File: config.mk
export PLATFORM = ihp-sg13g2
export DESIGN_NAME = pipe_skid_stage
export DESIGN_NICKNAME = d
export VERILOG_FILES = /design/src/rtl/pipe_pkg.sv /design/src/rtl/sat_counter.sv /design/src/rtl/pipe_skid_stage.sv
export SDC_FILE = /design/constraint.sdc
export NUM_CORES = 1
export LEC_CHECK = 0
export ABC_AREA = 1
export ABC_CLOCK_PERIOD_IN_PS = 1900
export BUFFER_PORTS_ARGS = -buffer_cell sg13g2_buf_1
export CAP_MARGIN = 10
export CORE_MARGIN = 24
export CORE_UTILIZATION = 40
export DETAILED_ROUTE_END_ITERATION = 7
export GPL_ROUTABILITY_DRIVEN = 0
export PLACE_DENSITY_LB_ADDON = 0.12
export SETUP_SLACK_MARGIN = 0.02
export SYNTH_ARGS = -nofsm -noshare
export SYNTH_HDL_FRONTEND = slang
export SYNTH_HIERARCHICAL = 1
export SYNTH_SLANG_ARGS = --single-unit
File: constraint.sdc
create_clock -name clk -period 1.9 [get_ports clk]
set_input_delay 0.285 -clock clk [delete_from_list [all_inputs] [get_ports clk]]
set_output_delay 0.285 -clock clk [all_outputs]
set_load 0.02 [all_outputs]
File: src/rtl/pipe_pkg.sv
`default_nettype none
// ----------------------------------------------------------------------------
// pipe_pkg : shared encodings and bundle widths for the elastic pipeline stages
// Rev 1.0
// ----------------------------------------------------------------------------
package pipe_pkg;

    localparam logic [1:0] ST_EMPTY = 2'd0;
    localparam logic [1:0] ST_BUSY  = 2'd1;
    localparam logic [1:0] ST_FULL  = 2'd2;

    typedef enum logic [1:0] {
        S_EMPTY = ST_EMPTY,
        S_BUSY  = ST_BUSY,
        S_FULL  = ST_FULL
    } state_t;

    localparam int IDEX_DATA_W  = 128;
    localparam int IDEX_CTRL_W  = 5;
    localparam int EXMEM_DATA_W = 101;
    localparam int EXMEM_CTRL_W = 5;
    localparam int MEMWB_DATA_W = 69;
    localparam int MEMWB_CTRL_W = 5;

    localparam int CTRL_REG_WRITE    = 0;
    localparam int CTRL_MEM_READ     = 1;
    localparam int CTRL_MEM_WRITE    = 2;
    localparam int CTRL_MEM_TO_REG   = 3;
    localparam int CTRL_BRANCH_TAKEN = 4;

    function automatic logic [1:0] occupancy_of(input state_t s);
        case (s)
            S_BUSY:  return 2'd1;
            S_FULL:  return 2'd2;
            default: return 2'd0;
        endcase
    endfunction

endpackage
`default_nettype wire

File: src/rtl/sat_counter.sv
`default_nettype none
// ----------------------------------------------------------------------------
// sat_counter : up-counter that sticks at all-ones; cleared only by reset
// Rev 1.0
// ----------------------------------------------------------------------------
module sat_counter #(
    parameter int W = 16
) (
    input  logic         clk,
    input  logic         reset,
    input  logic         inc,
    output logic [W-1:0] count
);

    logic [W-1:0] r_count;

    always_ff @(posedge clk) begin
        if (reset) begin
            r_count <= '0;
        end else if (inc && (r_count != {W{1'b1}})) begin
            r_count <= r_count + W'(1);
        end
    end

    assign count = r_count;

endmodule
`default_nettype wire

File: src/rtl/pipe_skid_stage.sv
`default_nettype none
// ----------------------------------------------------------------------------
// pipe_skid_stage : valid/ready pipeline register with a 2-entry skid, flush,
//                   bubble control gating and a saturating stall counter
// Rev 1.0
// ----------------------------------------------------------------------------
module pipe_skid_stage
    import pipe_pkg::*;
#(
    parameter int DATA_W = 101,
    parameter int CTRL_W = 5,
    parameter int CNT_W  = 16
) (
    input  logic              clk,
    input  logic              reset,
    input  logic              in_valid,
    output logic              in_ready,
    input  logic [DATA_W-1:0] in_data,
    input  logic [CTRL_W-1:0] in_ctrl,
    output logic              out_valid,
    input  logic              out_ready,
    output logic [DATA_W-1:0] out_data,
    output logic [CTRL_W-1:0] out_ctrl,
    input  logic              flush,
    output logic [1:0]        occupancy,
    output logic [CNT_W-1:0]  stall_cnt
);

    state_t            r_state;
    state_t            w_next_state;
    logic              r_in_ready;
    logic [DATA_W-1:0] r_main_data;
    logic [CTRL_W-1:0] r_main_ctrl;
    logic [DATA_W-1:0] r_skid_data;
    logic [CTRL_W-1:0] r_skid_ctrl;

    logic w_push;
    logic w_pop;
    logic w_load_main_in;
    logic w_load_main_skid;
    logic w_load_skid;

    assign w_push = in_valid & r_in_ready;
    assign w_pop  = out_valid & out_ready;

    always_comb begin
        w_next_state     = r_state;
        w_load_main_in   = 1'b0;
        w_load_main_skid = 1'b0;
        w_load_skid      = 1'b0;
        if (flush) begin
            w_next_state = S_EMPTY;
        end else begin
            case (r_state)
                S_EMPTY: begin
                    if (w_push) begin
                        w_load_main_in = 1'b1;
                        w_next_state   = S_BUSY;
                    end
                end
                S_BUSY: begin
                    if (w_push && w_pop) begin
                        w_load_main_in = 1'b1;
                    end else if (w_push) begin
                        w_load_skid  = 1'b1;
                        w_next_state = S_FULL;
                    end else if (w_pop) begin
                        w_next_state = S_EMPTY;
                    end
                end
                S_FULL: begin
                    if (w_pop) begin
                        w_load_main_skid = 1'b1;
                        w_next_state     = S_BUSY;
                    end
                end
                default: w_next_state = S_EMPTY;
            endcase
        end
    end

    // in_ready is its own flop so it reads 0 throughout reset and never
    // depends combinationally on out_ready.
    always_ff @(posedge clk) begin
        if (reset) begin
            r_state     <= S_EMPTY;
            r_in_ready  <= 1'b0;
            r_main_data <= '0;
            r_main_ctrl <= '0;
            r_skid_data <= '0;
            r_skid_ctrl <= '0;
        end else begin
            r_state    <= w_next_state;
            r_in_ready <= (w_next_state != S_FULL);
            if (w_load_main_in) begin
                r_main_data <= in_data;
                r_main_ctrl <= in_ctrl;
            end else if (w_load_main_skid) begin
                r_main_data <= r_skid_data;
                r_main_ctrl <= r_skid_ctrl;
            end
            if (w_load_skid) begin
                r_skid_data <= in_data;
                r_skid_ctrl <= in_ctrl;
            end
        end
    end

    sat_counter #(
        .W(CNT_W)
    ) u_stall_cnt (
        .clk   (clk),
        .reset (reset),
        .inc   (in_valid & ~r_in_ready & ~flush),
        .count (stall_cnt)
    );

    assign in_ready  = r_in_ready;
    assign out_valid = (r_state != S_EMPTY);
    assign out_data  = r_main_data;
    assign out_ctrl  = out_valid ? r_main_ctrl : '0;
    assign occupancy = occupancy_of(r_state);

endmodule
`default_nettype wire

Yosys cells after proc, flatten, opt, wreduce, memory -nomap -nowiden:

Index checks and enable logic that the tools add are counted.

* input port bits: 111
* flip-flop bits (word level): 231
* logic and storage cells: 46
* output and inout bits: 126

* reductions and logical operators: 5
* equal/unequal tests: 4
* bitwise gates (word level): 6
* add/subtract/negate cells: 1
* mux-type cells: 23

Operators with widths (number)
* two-way mux 101 bit: 2
* adder 16 x 1 -> 16 bit (second input constant): 1
* inequality test 16 bit (second input constant): 1
* two-way mux 5 bit: 3
* two-way mux 2 bit: 6
* two-way mux 1 bit: 9
* one-hot mux 2 bit (3 select lines): 1
* AND 1 bit: 4
* one-hot mux 2 bit (2 select lines): 1
* nonzero test 2 bit: 2
* == test 2 x 1 -> 1 bit (second input constant): 1
* == test 2 bit (second input constant): 1
* logical AND 1 bit: 2
* zero test 2 bit: 1
* inequality test 2 bit (second input constant): 1
* inverter 1 bit: 2
* one-hot mux 1 bit (2 select lines): 1

Depth between registers and ports, before layout:

Gate-level depths: netlist of run 1.

* depth after elaboration: 8
* gate-level depth with buffers: 12
* depth with buffers taken out: 11

By module:

The synthesis of run 1 kept the hierarchy.

Modules (own cells, without submodules)
* pipe_skid_stage: times used 1, seq. area each 10532.6 um^2, cells each 1322, area an instance 19798.7 um^2
* sat_counter: times used 1, seq. area each 783.8 um^2, cells each 116, area an instance 1654.7 um^2

Least setup slack after synthesis of run 1:

OpenSTA, ideal clock, no wires.

* kind: reg-to-reg
* from: reg u_stall_cnt.r_count[0], in the netlist u_stall_cnt/count[0]
* to: reg u_stall_cnt.r_count[0], in the netlist u_stall_cnt/count[0]
* setup slack: 0.453 ns
* data required time: 1.780 ns
* library setup time: 0.120 ns
* clock period less this slack: 1.447 ns
* buffers on the path: 2
* stages on the path, launching flop included: 13
* data arrival time: 1.327 ns
* cells stage by stage: dfrbpq_1 nand2_2 nor3_2 nand4_1 nor3_2 nand3_1 nor3_2 nand3_1 buf_4 buf_8 nand3_1 nand2_1 nor2_1

* longest elaborated chain between the ends: 2
* elaborated cells between the ends (all ways): 3
* those cells by class: 1 x add/sub; 1 x eq/ne; 1 x reduce/logical

Ends and longest elaborated chain
* start: declaration: RTL line sat_counter.sv:15 `logic [W-1:0] r_count;`
* start signal: assignment: RTL line sat_counter.sv:21 `r_count <= r_count + W'(1);`
* parallel branches: the longest is 2 deep, another holds adder 16 x 1 -> 16 bit

Several ways; the timed one is not identified.
A chain may end at the register's enable or synchronous reset.

Worst setup path after layout of run 1:

* from: reg u_stall_cnt.r_count[0], in the netlist u_stall_cnt/count[0]
* to: reg u_stall_cnt.r_count[10], in the netlist u_stall_cnt/count[10]

The elaborated chain is that of the path after synthesis.

==> results of run 1 <==
-- cells in the final DEF (no fill, tap or decap) --
| cell type | instances |
|---|---|
| buf_1 | 425 |
| nand3_1 | 327 |
| inv_1 | 233 |
| dfrbpq_1 | 231 |
| tiehi | 231 |
| a21oi_1 | 226 |
| nand2_1 | 137 |
| o21ai_1 | 106 |
| buf_16 | 32 |
| nor2_1 | 22 |
| buf_2 | 18 |
| buf_8 | 12 |
| nor2b_1 | 9 |
| nor3_1 | 6 |
| buf_4 | 5 |
| nor3_2 | 4 |
| xnor2_1 | 4 |
| nand2_2 | 3 |
| inv_2 | 2 |
| nand2b_1 | 2 |
| and3_1 | 1 |
| nand4_1 | 1 |
| nor4_1 | 1 |
-- state kept, by name, summed over array words and instances, names as in the netlist --
signal and cells:
r_skid_data 101, r_main_ctrl 5, r_skid_ctrl 5, out_data 101, u_stall_cnt/count 16, r_state 2
in_ready 1
-- final cells by class --
type                    instances  area, um^2
flip-flops and latches        231       11300
multi-input cells             849        7480
fillers                      3183       25700
clock buffers                  41        1660
clock inverters                 1        5.44
repair buffers                451        3390
inverters                     234        1280
tie cells                     231        1680
-- report_power, final --
part / total [uW] / switching [uW] / internal [uW]
logic: 527 / 370 / 157
clock network: 4270 / 1480 / 2790
registers: 6660 / 14.1 / 6640
-- Yosys cell counts --
library cell,instances,area share
buf_4,15,0.010
buf_8,18,0.020
tiehi,2,0.00068
inv_1,232,0.059
nand4_1,1,0.00051
nor3_2,4,0.0030
nor3_1,6,0.0025
inv_2,2,0.00068
buf_1,45,0.015
nor4_1,1,0.00051
buf_2,44,0.019
nand2b_1,2,0.00085
o21ai_1,106,0.045
nor2b_1,9,0.0038
xnor2_1,4,0.0027
dfrbpq_1,231,0.53
nand2_1,137,0.046
and3_1,1,0.00059
a21oi_1,226,0.096
nand2_2,3,0.0015
nor2_1,22,0.0074
nand3_1,327,0.14
-- per-layer routing --
| layer | vias to the layer above | GRT usage |
|---|---|---|
| Metal3 | 104 | 0.139 |
| Metal4 | 0 | 0 |
| Metal2 | 4731 | 0.191 |
| Metal5 | - | 0 |
| Metal1 | 5883 | - |
-- kinds of logic after synthesis --
| logic type | count (synthesis) |
|---|---|
| flip-flops | 231 |
| AND/OR/NAND/NOR | 513 |
| XOR/XNOR | 4 |
| other | 2 |
| AO/OA/AOI/OAI | 332 |
| buffers and inverters | 356 |
-- through the flow --
stage	area (um^2)	hold slack [ns]	worst slack, ns	instances
after floorplan	23100	0.269	0.453	1667
after global placement	25100	0.280	0.251	1991
after detailed placement	25100	0.283	0.0506	1996
after CTS	26800	0.174	0.180	2038
after global routing	26800	0.181	0.0241	2038
final	26800	0.209	0.166	2038
-- critical path, stage by stage, from the launching register on --
cell      delay (ns)
dfrbpq_1        0.22
nand2_2         0.08
nor3_2          0.09
nand4_1         0.15
nor3_2          0.15
nand3_1         0.20
nor3_2          0.12
nand3_1         0.22
nand2_2         0.12
buf_1           0.13
nand2_1         0.06
a21oi_1         0.07
-- how the worst max path moves through the flow --
stage / start / end / slack, ns / depth (start not counted)
floorplan: u_stall_cnt/count[0]$_SDFFE_PP0P_ / u_stall_cnt/count[0]$_SDFFE_PP0P_ / 0.45 / 12
global placement: flush / out_data[43]$_SDFFE_PP0P_ / 0.25 / 9
detailed placement: in_valid / out_data[4]$_SDFFE_PP0P_ / 0.05 / 11
CTS: u_stall_cnt/count[0]$_SDFFE_PP0P_ / u_stall_cnt/count[5]$_SDFFE_PP0P_ / 0.18 / 11
global route: u_stall_cnt/count[0]$_SDFFE_PP0P_ / u_stall_cnt/count[10]$_SDFFE_PP0P_ / 0.02 / 11
finish: u_stall_cnt/count[0]$_SDFFE_PP0P_ / u_stall_cnt/count[10]$_SDFFE_PP0P_ / 0.17 / 11
==> impl_metrics.py, run 1 <==
metrics = {
    "timing": {
        "finalHoldViolCount": 0,
        "rsz0062_at_grt": "no",
        "fin_skew_ns": 0.0128,
        "min_period_ns": 1.73,
        "fin_tns_setup_ns": 0,
        "setup_viol": 0,
        "relSlewSlack": 0.901,
        "min_period_over_period": 0.913,
        "worst-slew-pin-transition_ns": 0.249,
        "finalMaxSlewViolations": 0,
        "drv_fanout": 0,
        "max_freq_mhz": 577,
    },
    "global_route": {
        "grt_pass1_wl_um": 75100,
        "antenna_found_initial": 0,
        "grt_overflow": 0,
        "grt_max_degree": 9,
        "grt_pass1_vias": 11200,
        "grtUsageTotal": 0.0812,
    },
    "final_layout": {
        "num_antenna_cells": 0,
        "syn_to_final_growth_pct": 25.0,
        "utilization": 0.511,
        "drive_gt1_frac": 0.0373,
        "layout.nets": 2147,
    },
    "route": {
        "dr.pass1.iters": 4,
        "ant_nets": 0,
        "drc": 0,
        "vias": 10700,
        "wl_um": 48900,
        "drt-initial-drc-count": 519,
        "viasPerCell": 5.26,
        "wl_metal3_um": 22900,
        "route.layer.metal2.wl_um": 25400,
        "wl_per_cell_um": 24.0,
        "routed.top_layer": "Metal4",
        "wl_metal4_um": 471,
    },
    "clock_tree": {
        "root_buffer": "buf_8",
        "postCtsSetupRepairBufs": 0,
        "clock_sinks": 231,
        "ctsResizeCount": 0,
        "insertion_delay_ns": 0.30,
        "htreeDepth": 3,
        "cts_buffers": 38,
        "clockBufferDepth": 3,
        "cts_tree": "built",
        "clkTransAtPathRegs_ns": 0.03,
        "postCtsHoldBufs": 0,
    },
    "place": {
        "place.port_buffers": 236,
        "dp.final_hpwl_um": 40000,
    },
    "min_path": {
        "hp-start": "in_data[70]",
        "hold-path-endpoint": "r_skid_data[70]$_SDFFE_PP0P_",
        "hp-class": "input port to register",
        "holdPathStages": 3,
    },
    "die": {
        "rows": 60,
        "die-area_um2": 78200,
        "coreArea_um2": 52500,
        "start_util": 0.409,
        "die_y_um": 280,
        "die_w_um": 280,
        "io_pins": 237,
        "tapCellCount": 0,
    },
    "logic_synthesis": {
        "synth.mux.area_fraction": 0,
        "yosysSeqAreaShare": 0.527,
        "synth_cells": 1438,
        "avgSynthCellArea_um2": 14.9,
        "synth_compound_area_frac": 0.140,
        "syn_area_um2": 21500,
        "ys_ff_latch": 231,
        "synth_comb_area_leader": "simple AND/OR/NAND/NOR gates",
        "yosys_warnings": 4,
        "synthXorXnorAreaFrac": 0.00271,
        "synth.distinct_cells": 22,
        "synth_simple_gate_area_frac": 0.205,
    },
    "power_and_ir_drop": {
        "ir_worst_vdd_mv": 10.4,
        "finalPower_uw": 11500,
        "cellPowerDensity_nw_per_um2": 427,
        "power_leakage_uw": 1.69,
    },
    "status": {
        "status": "complete, no violations",
    },
    "worst_setup_path": {
        "r2r-start": "u_stall_cnt/count[0]$_SDFFE_PP0P_",
        "r2r.worst_path.cells": 11,
        "worstReg2RegEnd": "u_stall_cnt/count[10]$_SDFFE_PP0P_",
        "worst_setup_path_start_kind": "register",
        "cp.required_ns": 2.07,
        "worstPathArrival_ns": 1.91,
        "rrSetupSlack_ns": 0.17,
        "critPathCaptureType": "register",
        "cp_max_fo": 6,
        "path_class": "register to register",
    },
    "job": {
        "drv_cap": 0,
    },
}
Power figures use the tool's default switching activity.
==> run 2: changes to the inputs <==
Settings changed: MAX_ROUTING_LAYER set to Metal4.
==> run 2 against run 1 <==
  * Die area unchanged
  * Cell count unchanged
  * Clock skew decreased by 0.0019 ns
  * Critical endpoint unchanged
  * Non-clock buffer count unchanged
  * First-iteration DRC count decreased by 11%
==> impl_metrics.py, run 2 (synthesis gave the netlist of run 1 again) <==
metrics = {
    "die": {
        "die_w_um": 280,
        "tapCellCount": 0,
        "die_y_um": 280,
        "coreArea_um2": 52500,
        "die-area_um2": 78200,
        "start_util": 0.409,
        "rows": 60,
        "io_pins": 237,
    },
    "clock_tree": {
        "postCtsHoldBufs": 0,
        "postCtsSetupRepairBufs": 0,
        "clkTransAtPathRegs_ns": 0.03,
        "ctsResizeCount": 0,
        "cts_tree": "built",
        "root_buffer": "buf_8",
        "clockBufferDepth": 3,
        "clock_sinks": 231,
        "insertion_delay_ns": 0.30,
        "htreeDepth": 3,
        "cts_buffers": 38,
    },
    "worst_setup_path": {
        "crit_chain": "nand2_2 -> nor3_2 -> nand4_1 -> nor3_2 -> nand3_1 -> nor3_2 -> nand3_1 -> nand2_2 -> buf_1 -> nand2_1 -> a21oi_1",
        "cp_max_fo": 6,
        "critPathBufInv": 1,
        "r2r.worst_path.cells": 11,
        "r2r-start": "u_stall_cnt/count[0]$_SDFFE_PP0P_",
        "critical_path.max_stage_delay_ns": 0.22,
        "worstReg2RegEnd": "u_stall_cnt/count[10]$_SDFFE_PP0P_",
        "critPathTopFamily": "simple AND/OR/NAND/NOR gates",
        "critPathCaptureType": "register",
        "slowest_stage": "nand3_1",
        "path_class": "register to register",
        "cp.required_ns": 2.07,
        "worst_setup_path_start_kind": "register",
        "crit_path_start": "u_stall_cnt/count[0]$_SDFFE_PP0P_",
        "rrSetupSlack_ns": 0.16,
        "worstPathArrival_ns": 1.91,
        "crit_top_cell": "nor3_2",
    },
    "timing": {
        "fin_tns_setup_ns": 0,
        "drv_fanout": 0,
        "worst-slew-pin-transition_ns": 0.277,
        "finalMaxSlewViolations": 0,
        "max_freq_mhz": 574,
        "finalHoldViolCount": 0,
        "min_period_ns": 1.74,
        "setup_viol": 0,
        "min_period_over_period": 0.918,
        "worst_slack_ns": 0.157,
        "relSlewSlack": 0.890,
        "rsz0062_at_grt": "no",
        "fin_skew_ns": 0.0109,
    },
    "place": {
        "place_area_um2": 25100,
        "dp.final_hpwl_um": 40000,
        "place.port_buffers": 236,
        "pre_cts_slack_ns": 0.0506,
        "dp.cells": 1996,
    },
    "final_layout": {
        "design_area_um2": 26800,
        "syn_to_final_growth_pct": 25.0,
        "seqCellArea_um2": 11300,
        "drive_gt1_frac": 0.0373,
        "n_fill_cell": 3183,
        "num_antenna_cells": 0,
        "layout_commonest_cell": "buf_1",
        "layout.cells.non_filler": 2038,
        "layout.nets": 2147,
        "mostFrequentLayoutCells": "buf_1, nand3_1, inv_1, dfrbpq_1, tiehi",
        "multi_input_area_um2": 7480,
    },
    "min_path": {
        "hp-class": "input port to register",
        "holdPathStages": 3,
        "hold-path-endpoint": "r_skid_data[70]$_SDFFE_PP0P_",
        "hp-start": "in_data[70]",
    },
    "global_route": {
        "grt_pass1_wl_um": 75200,
        "grt_overflow": 0,
        "antenna_found_initial": 0,
        "grt_max_degree": 9,
        "grtUsageTotal": 0.112,
        "grt_pass1_vias": 11300,
    },
    "route": {
        "vias": 10700,
        "ant_nets": 0,
        "dr.pass1.iters": 4,
        "drc": 0,
        "wl_um": 49000,
        "viasPerCell": 5.24,
        "drt-initial-drc-count": 460,
        "wl_per_cell_um": 24.0,
    },
    "job": {
        "drv_cap": 0,
    },
    "power_and_ir_drop": {
        "finalPower_uw": 11500,
        "power_leakage_uw": 1.69,
        "ir_worst_vdd_mv": 10.4,
        "cellPowerDensity_nw_per_um2": 428,
    },
    "status": {
        "status": "complete, no violations",
    },
}
-- run 2: cell counts in the layout (fill, tap and decap cells not counted) --
Identical to the previous run, type by type.
-- run 2: stage by stage --
step	hold slack, ns	util
floorplan	0.269	-
global placement	0.280	0.478
detailed placement	0.283	0.479
CTS	0.174	0.511
global route	0.181	0.511
finish	0.209	0.511
-- run 2: how the worst max path moves through the flow --
stage / endpoint / slack [ns] / depth (start not counted)
after floorplan: u_stall_cnt/count[0]$_SDFFE_PP0P_ / 0.45 / 12
final: u_stall_cnt/count[10]$_SDFFE_PP0P_ / 0.16 / 11
after global placement: out_data[43]$_SDFFE_PP0P_ / 0.25 / 9
after CTS: u_stall_cnt/count[5]$_SDFFE_PP0P_ / 0.18 / 11
after global routing: u_stall_cnt/count[10]$_SDFFE_PP0P_ / 0.02 / 11
after detailed placement: out_data[4]$_SDFFE_PP0P_ / 0.05 / 11
-- run 2: tightest hold or removal path, delay by kind of cell --
kind / cells / cell delay [ns]
buffers and inverters: 1 / 0.06
AOI/OAI and AO/OA: 2 / 0.12
-- run 2: report_power, final --
part | total, uW | internal, uW | switching, uW
Sequential | 6660 | 6640 | 14.1
Clock | 4280 | 2790 | 1490
Combinational | 528 | 157 | 371
-- run 2: cell type report --
cell class / instances / share of cell area
clock buffer: 41 / 0.0621
clock inverter: 1 / 0.000203
inverter: 234 / 0.0476
multi-input combinational: 849 / 0.279
sequential: 231 / 0.422
tie: 231 / 0.0625
timing repair buffer: 451 / 0.126
-- run 2: layer usage --
layer | track usage | routed length [um] | vias up
Metal2 | 0.191 | 25700 | 4713
Metal4 | 0 | 336 | 0
Metal1 | - | - | 5879
Metal5 | - | 0 | -
Metal3 | 0.138 | 22900 | 91
==> run 3: changes to the inputs <==
Settings changed: ABC_CLOCK_PERIOD_IN_PS 1900 to 1400.
Clock period 1.9 ns to 1.4 ns, I/O delays scaled along.
==> run 3 against run 2 <==
  * The flow now finishes with violations (setup timing)
  * Cell area rose by 3.2%
  * Power increased by 36%
  * Combinational power is 48% higher
  * Critical path depth is 1 higher
  * Clock skew is 0.0050 ns lower
  * Non-clock buffer count rose by 48
  * Register-to-register slack got worse by 0.30 ns
  * Fmax is 13% higher
  * Via count increased by 1.3%
  * Largest cell class unchanged
  * Largest power group unchanged
==> impl_metrics.py, run 3 (synthesis gave the netlist of run 1 again) <==
metrics = {
    "status": {
        "status": "finished with violations",
        "violations": "setup timing",
    },
    "power_and_ir_drop": {
        "ir_worst_vdd_mv": 9.38,
        "combinationalPowerShare": 0.050,
        "switching_power_uw": 2540,
        "p_int_uw": 13100,
        "cellPowerDensity_nw_per_um2": 564,
        "power_frac_seq": 0.579,
        "power_leakage_uw": 1.67,
        "switching_share": 0.163,
        "p_clk_frac": 0.371,
    },
    "die": {
        "rows": 60,
        "tapCellCount": 0,
        "die_w_um": 280,
        "io_pins": 237,
        "coreArea_um2": 52500,
        "start_util": 0.409,
        "die-area_um2": 78200,
        "die_y_um": 280,
    },
    "final_layout": {
        "drive_gt1_frac": 0.0772,
        "layout.nets": 2195,
        "n_fill_cell": 3090,
        "num_antenna_cells": 0,
        "utilization": 0.527,
        "syn_to_final_growth_pct": 29.0,
        "layout_commonest_cell": "buf_1",
        "design_area_um2": 27700,
        "mostFrequentLayoutCells": "buf_1, nand3_1, inv_1, tiehi, dfrbpq_1",
    },
    "worst_setup_path": {
        "cp.required_ns": 1.56,
        "path_class": "register to register",
        "cp_max_fo": 4,
        "worst_setup_path_start_kind": "register",
        "worstPathArrival_ns": 1.71,
        "critPathCaptureType": "register",
        "r2r.worst_path.cells": 12,
    },
    "min_path": {
        "holdPathStages": 3,
        "hp-class": "input port to register",
    },
    "timing": {
        "min_period_over_period": 1.10,
        "finalMaxSlewViolations": 0,
        "relSlewSlack": 0.893,
        "finalHoldViolCount": 0,
        "worst-slew-pin-transition_ns": 0.269,
        "max_freq_mhz": 649,
        "whs_ns": 0.133,
        "drv_fanout": 0,
        "min_period_ns": 1.54,
        "fin_skew_ns": 0.00587,
        "setup_viol": 16,
        "rsz0062_at_grt": "yes",
        "worst_slack_ns": -0.140,
        "fin_tns_setup_ns": -1.72,
    },
    "global_route": {
        "antenna_found_initial": 0,
        "grt_max_degree": 9,
        "grt_overflow": 0,
        "grt_pass1_wl_um": 77200,
        "grtUsageTotal": 0.116,
        "grt_pass1_vias": 11400,
    },
    "route": {
        "wl_metal3_um": 24000,
        "vias": 10800,
        "drc": 0,
        "wl_metal4_um": 498,
        "ant_nets": 0,
        "dr.pass1.iters": 4,
        "wl_per_cell_um": 24.3,
        "route.layer.metal2.wl_um": 26100,
        "wl_um": 50600,
        "drt-initial-drc-count": 365,
        "viasPerCell": 5.19,
    },
    "clock_tree": {
        "insertion_delay_ns": 0.29,
        "cts_buffers": 38,
        "clkTransAtPathRegs_ns": 0.03,
        "root_buffer": "buf_8",
        "clockBufferDepth": 3,
        "htreeDepth": 3,
        "postCtsHoldBufs": 0,
        "clock_sinks": 231,
        "cts_tree": "built",
    },
    "job": {
        "drv_cap": 0,
    },
    "place": {
        "pre_cts_slack_ns": -0.220,
        "place_area_um2": 25700,
        "dp.final_hpwl_um": 41100,
        "place.port_buffers": 236,
    },
}
## run 3: metal layers
layer,share of wire,vias up,global-route usage
Metal5,0,-,-
Metal4,0.0098,0,0
Metal3,0.47,120,0.144
Metal2,0.52,4729,0.197
Metal1,-,5969,-
## run 3: final timing paths
path / start / end / slack [ns]
worst min-delay path: in_data[92] / r_skid_data[92]$_SDFFE_PP0P_ / 0.13
worst max register to register: u_stall_cnt/count[1]$_SDFFE_PP0P_ / u_stall_cnt/count[10]$_SDFFE_PP0P_ / -0.14
worst max-delay path: u_stall_cnt/count[1]$_SDFFE_PP0P_ / u_stall_cnt/count[10]$_SDFFE_PP0P_ / -0.14
worst min register to register: r_skid_data[88]$_SDFFE_PP0P_ / r_skid_data[88]$_SDFFE_PP0P_ / 0.29
## run 3: layout make-up
cell class	count	area, um^2	share of cell area
clock buffers	41	1660	0.0601
repair buffers	499	4160	0.150
multi-input cells	849	7560	0.273
flip-flops and latches	231	11300	0.409
clock inverters	1	5.44	0.000197
tie cells	231	1680	0.0606
inverters	234	1280	0.0463
## run 3: power groups by stage
| stage | clock network, uW | registers (uW) | logic [uW] |
|---|---|---|---|
| floorplan | 0 | 9130 | 414 |
| global placement | 0 | 9110 | 756 |
| detailed placement | 0 | 9110 | 759 |
| CTS | 5880 | 9040 | 769 |
| global route | 6140 | 9040 | 888 |
| finish | 5790 | 9040 | 783 |
## run 3: repair_timing
item,4_1_cts,5_1_grt
setup buffers,4,7
endpoints found under the hold margin,0,0
endpoints found under the setup margin,56,100
resized for setup,20,19
pin swaps,5,6
## run 3: worst max-delay path: stages (launching register included)
cell and delay, ns:
dfrbpq_2 0.18, nand2_2 0.06, nor3_2 0.09, nand4_1 0.17
nor3_2 0.14, nand3_1 0.14, nor3_2 0.11, nand3_1 0.12
buf_4 0.11, nand2_2 0.07, buf_8 0.10, nand2_2 0.05
a21oi_2 0.08
## run 3: stage by stage
| step | total power (uW) | cells |
|---|---|---|
| 6_report | 15600 | 2086 |
| 2_1_floorplan | 9540 | 1667 |
| 4_1_cts | 15700 | 2079 |
| 5_1_grt | 16100 | 2086 |
| 3_3_place_gp | 9870 | 2032 |
| 3_5_place_dp | 9870 | 2033 |
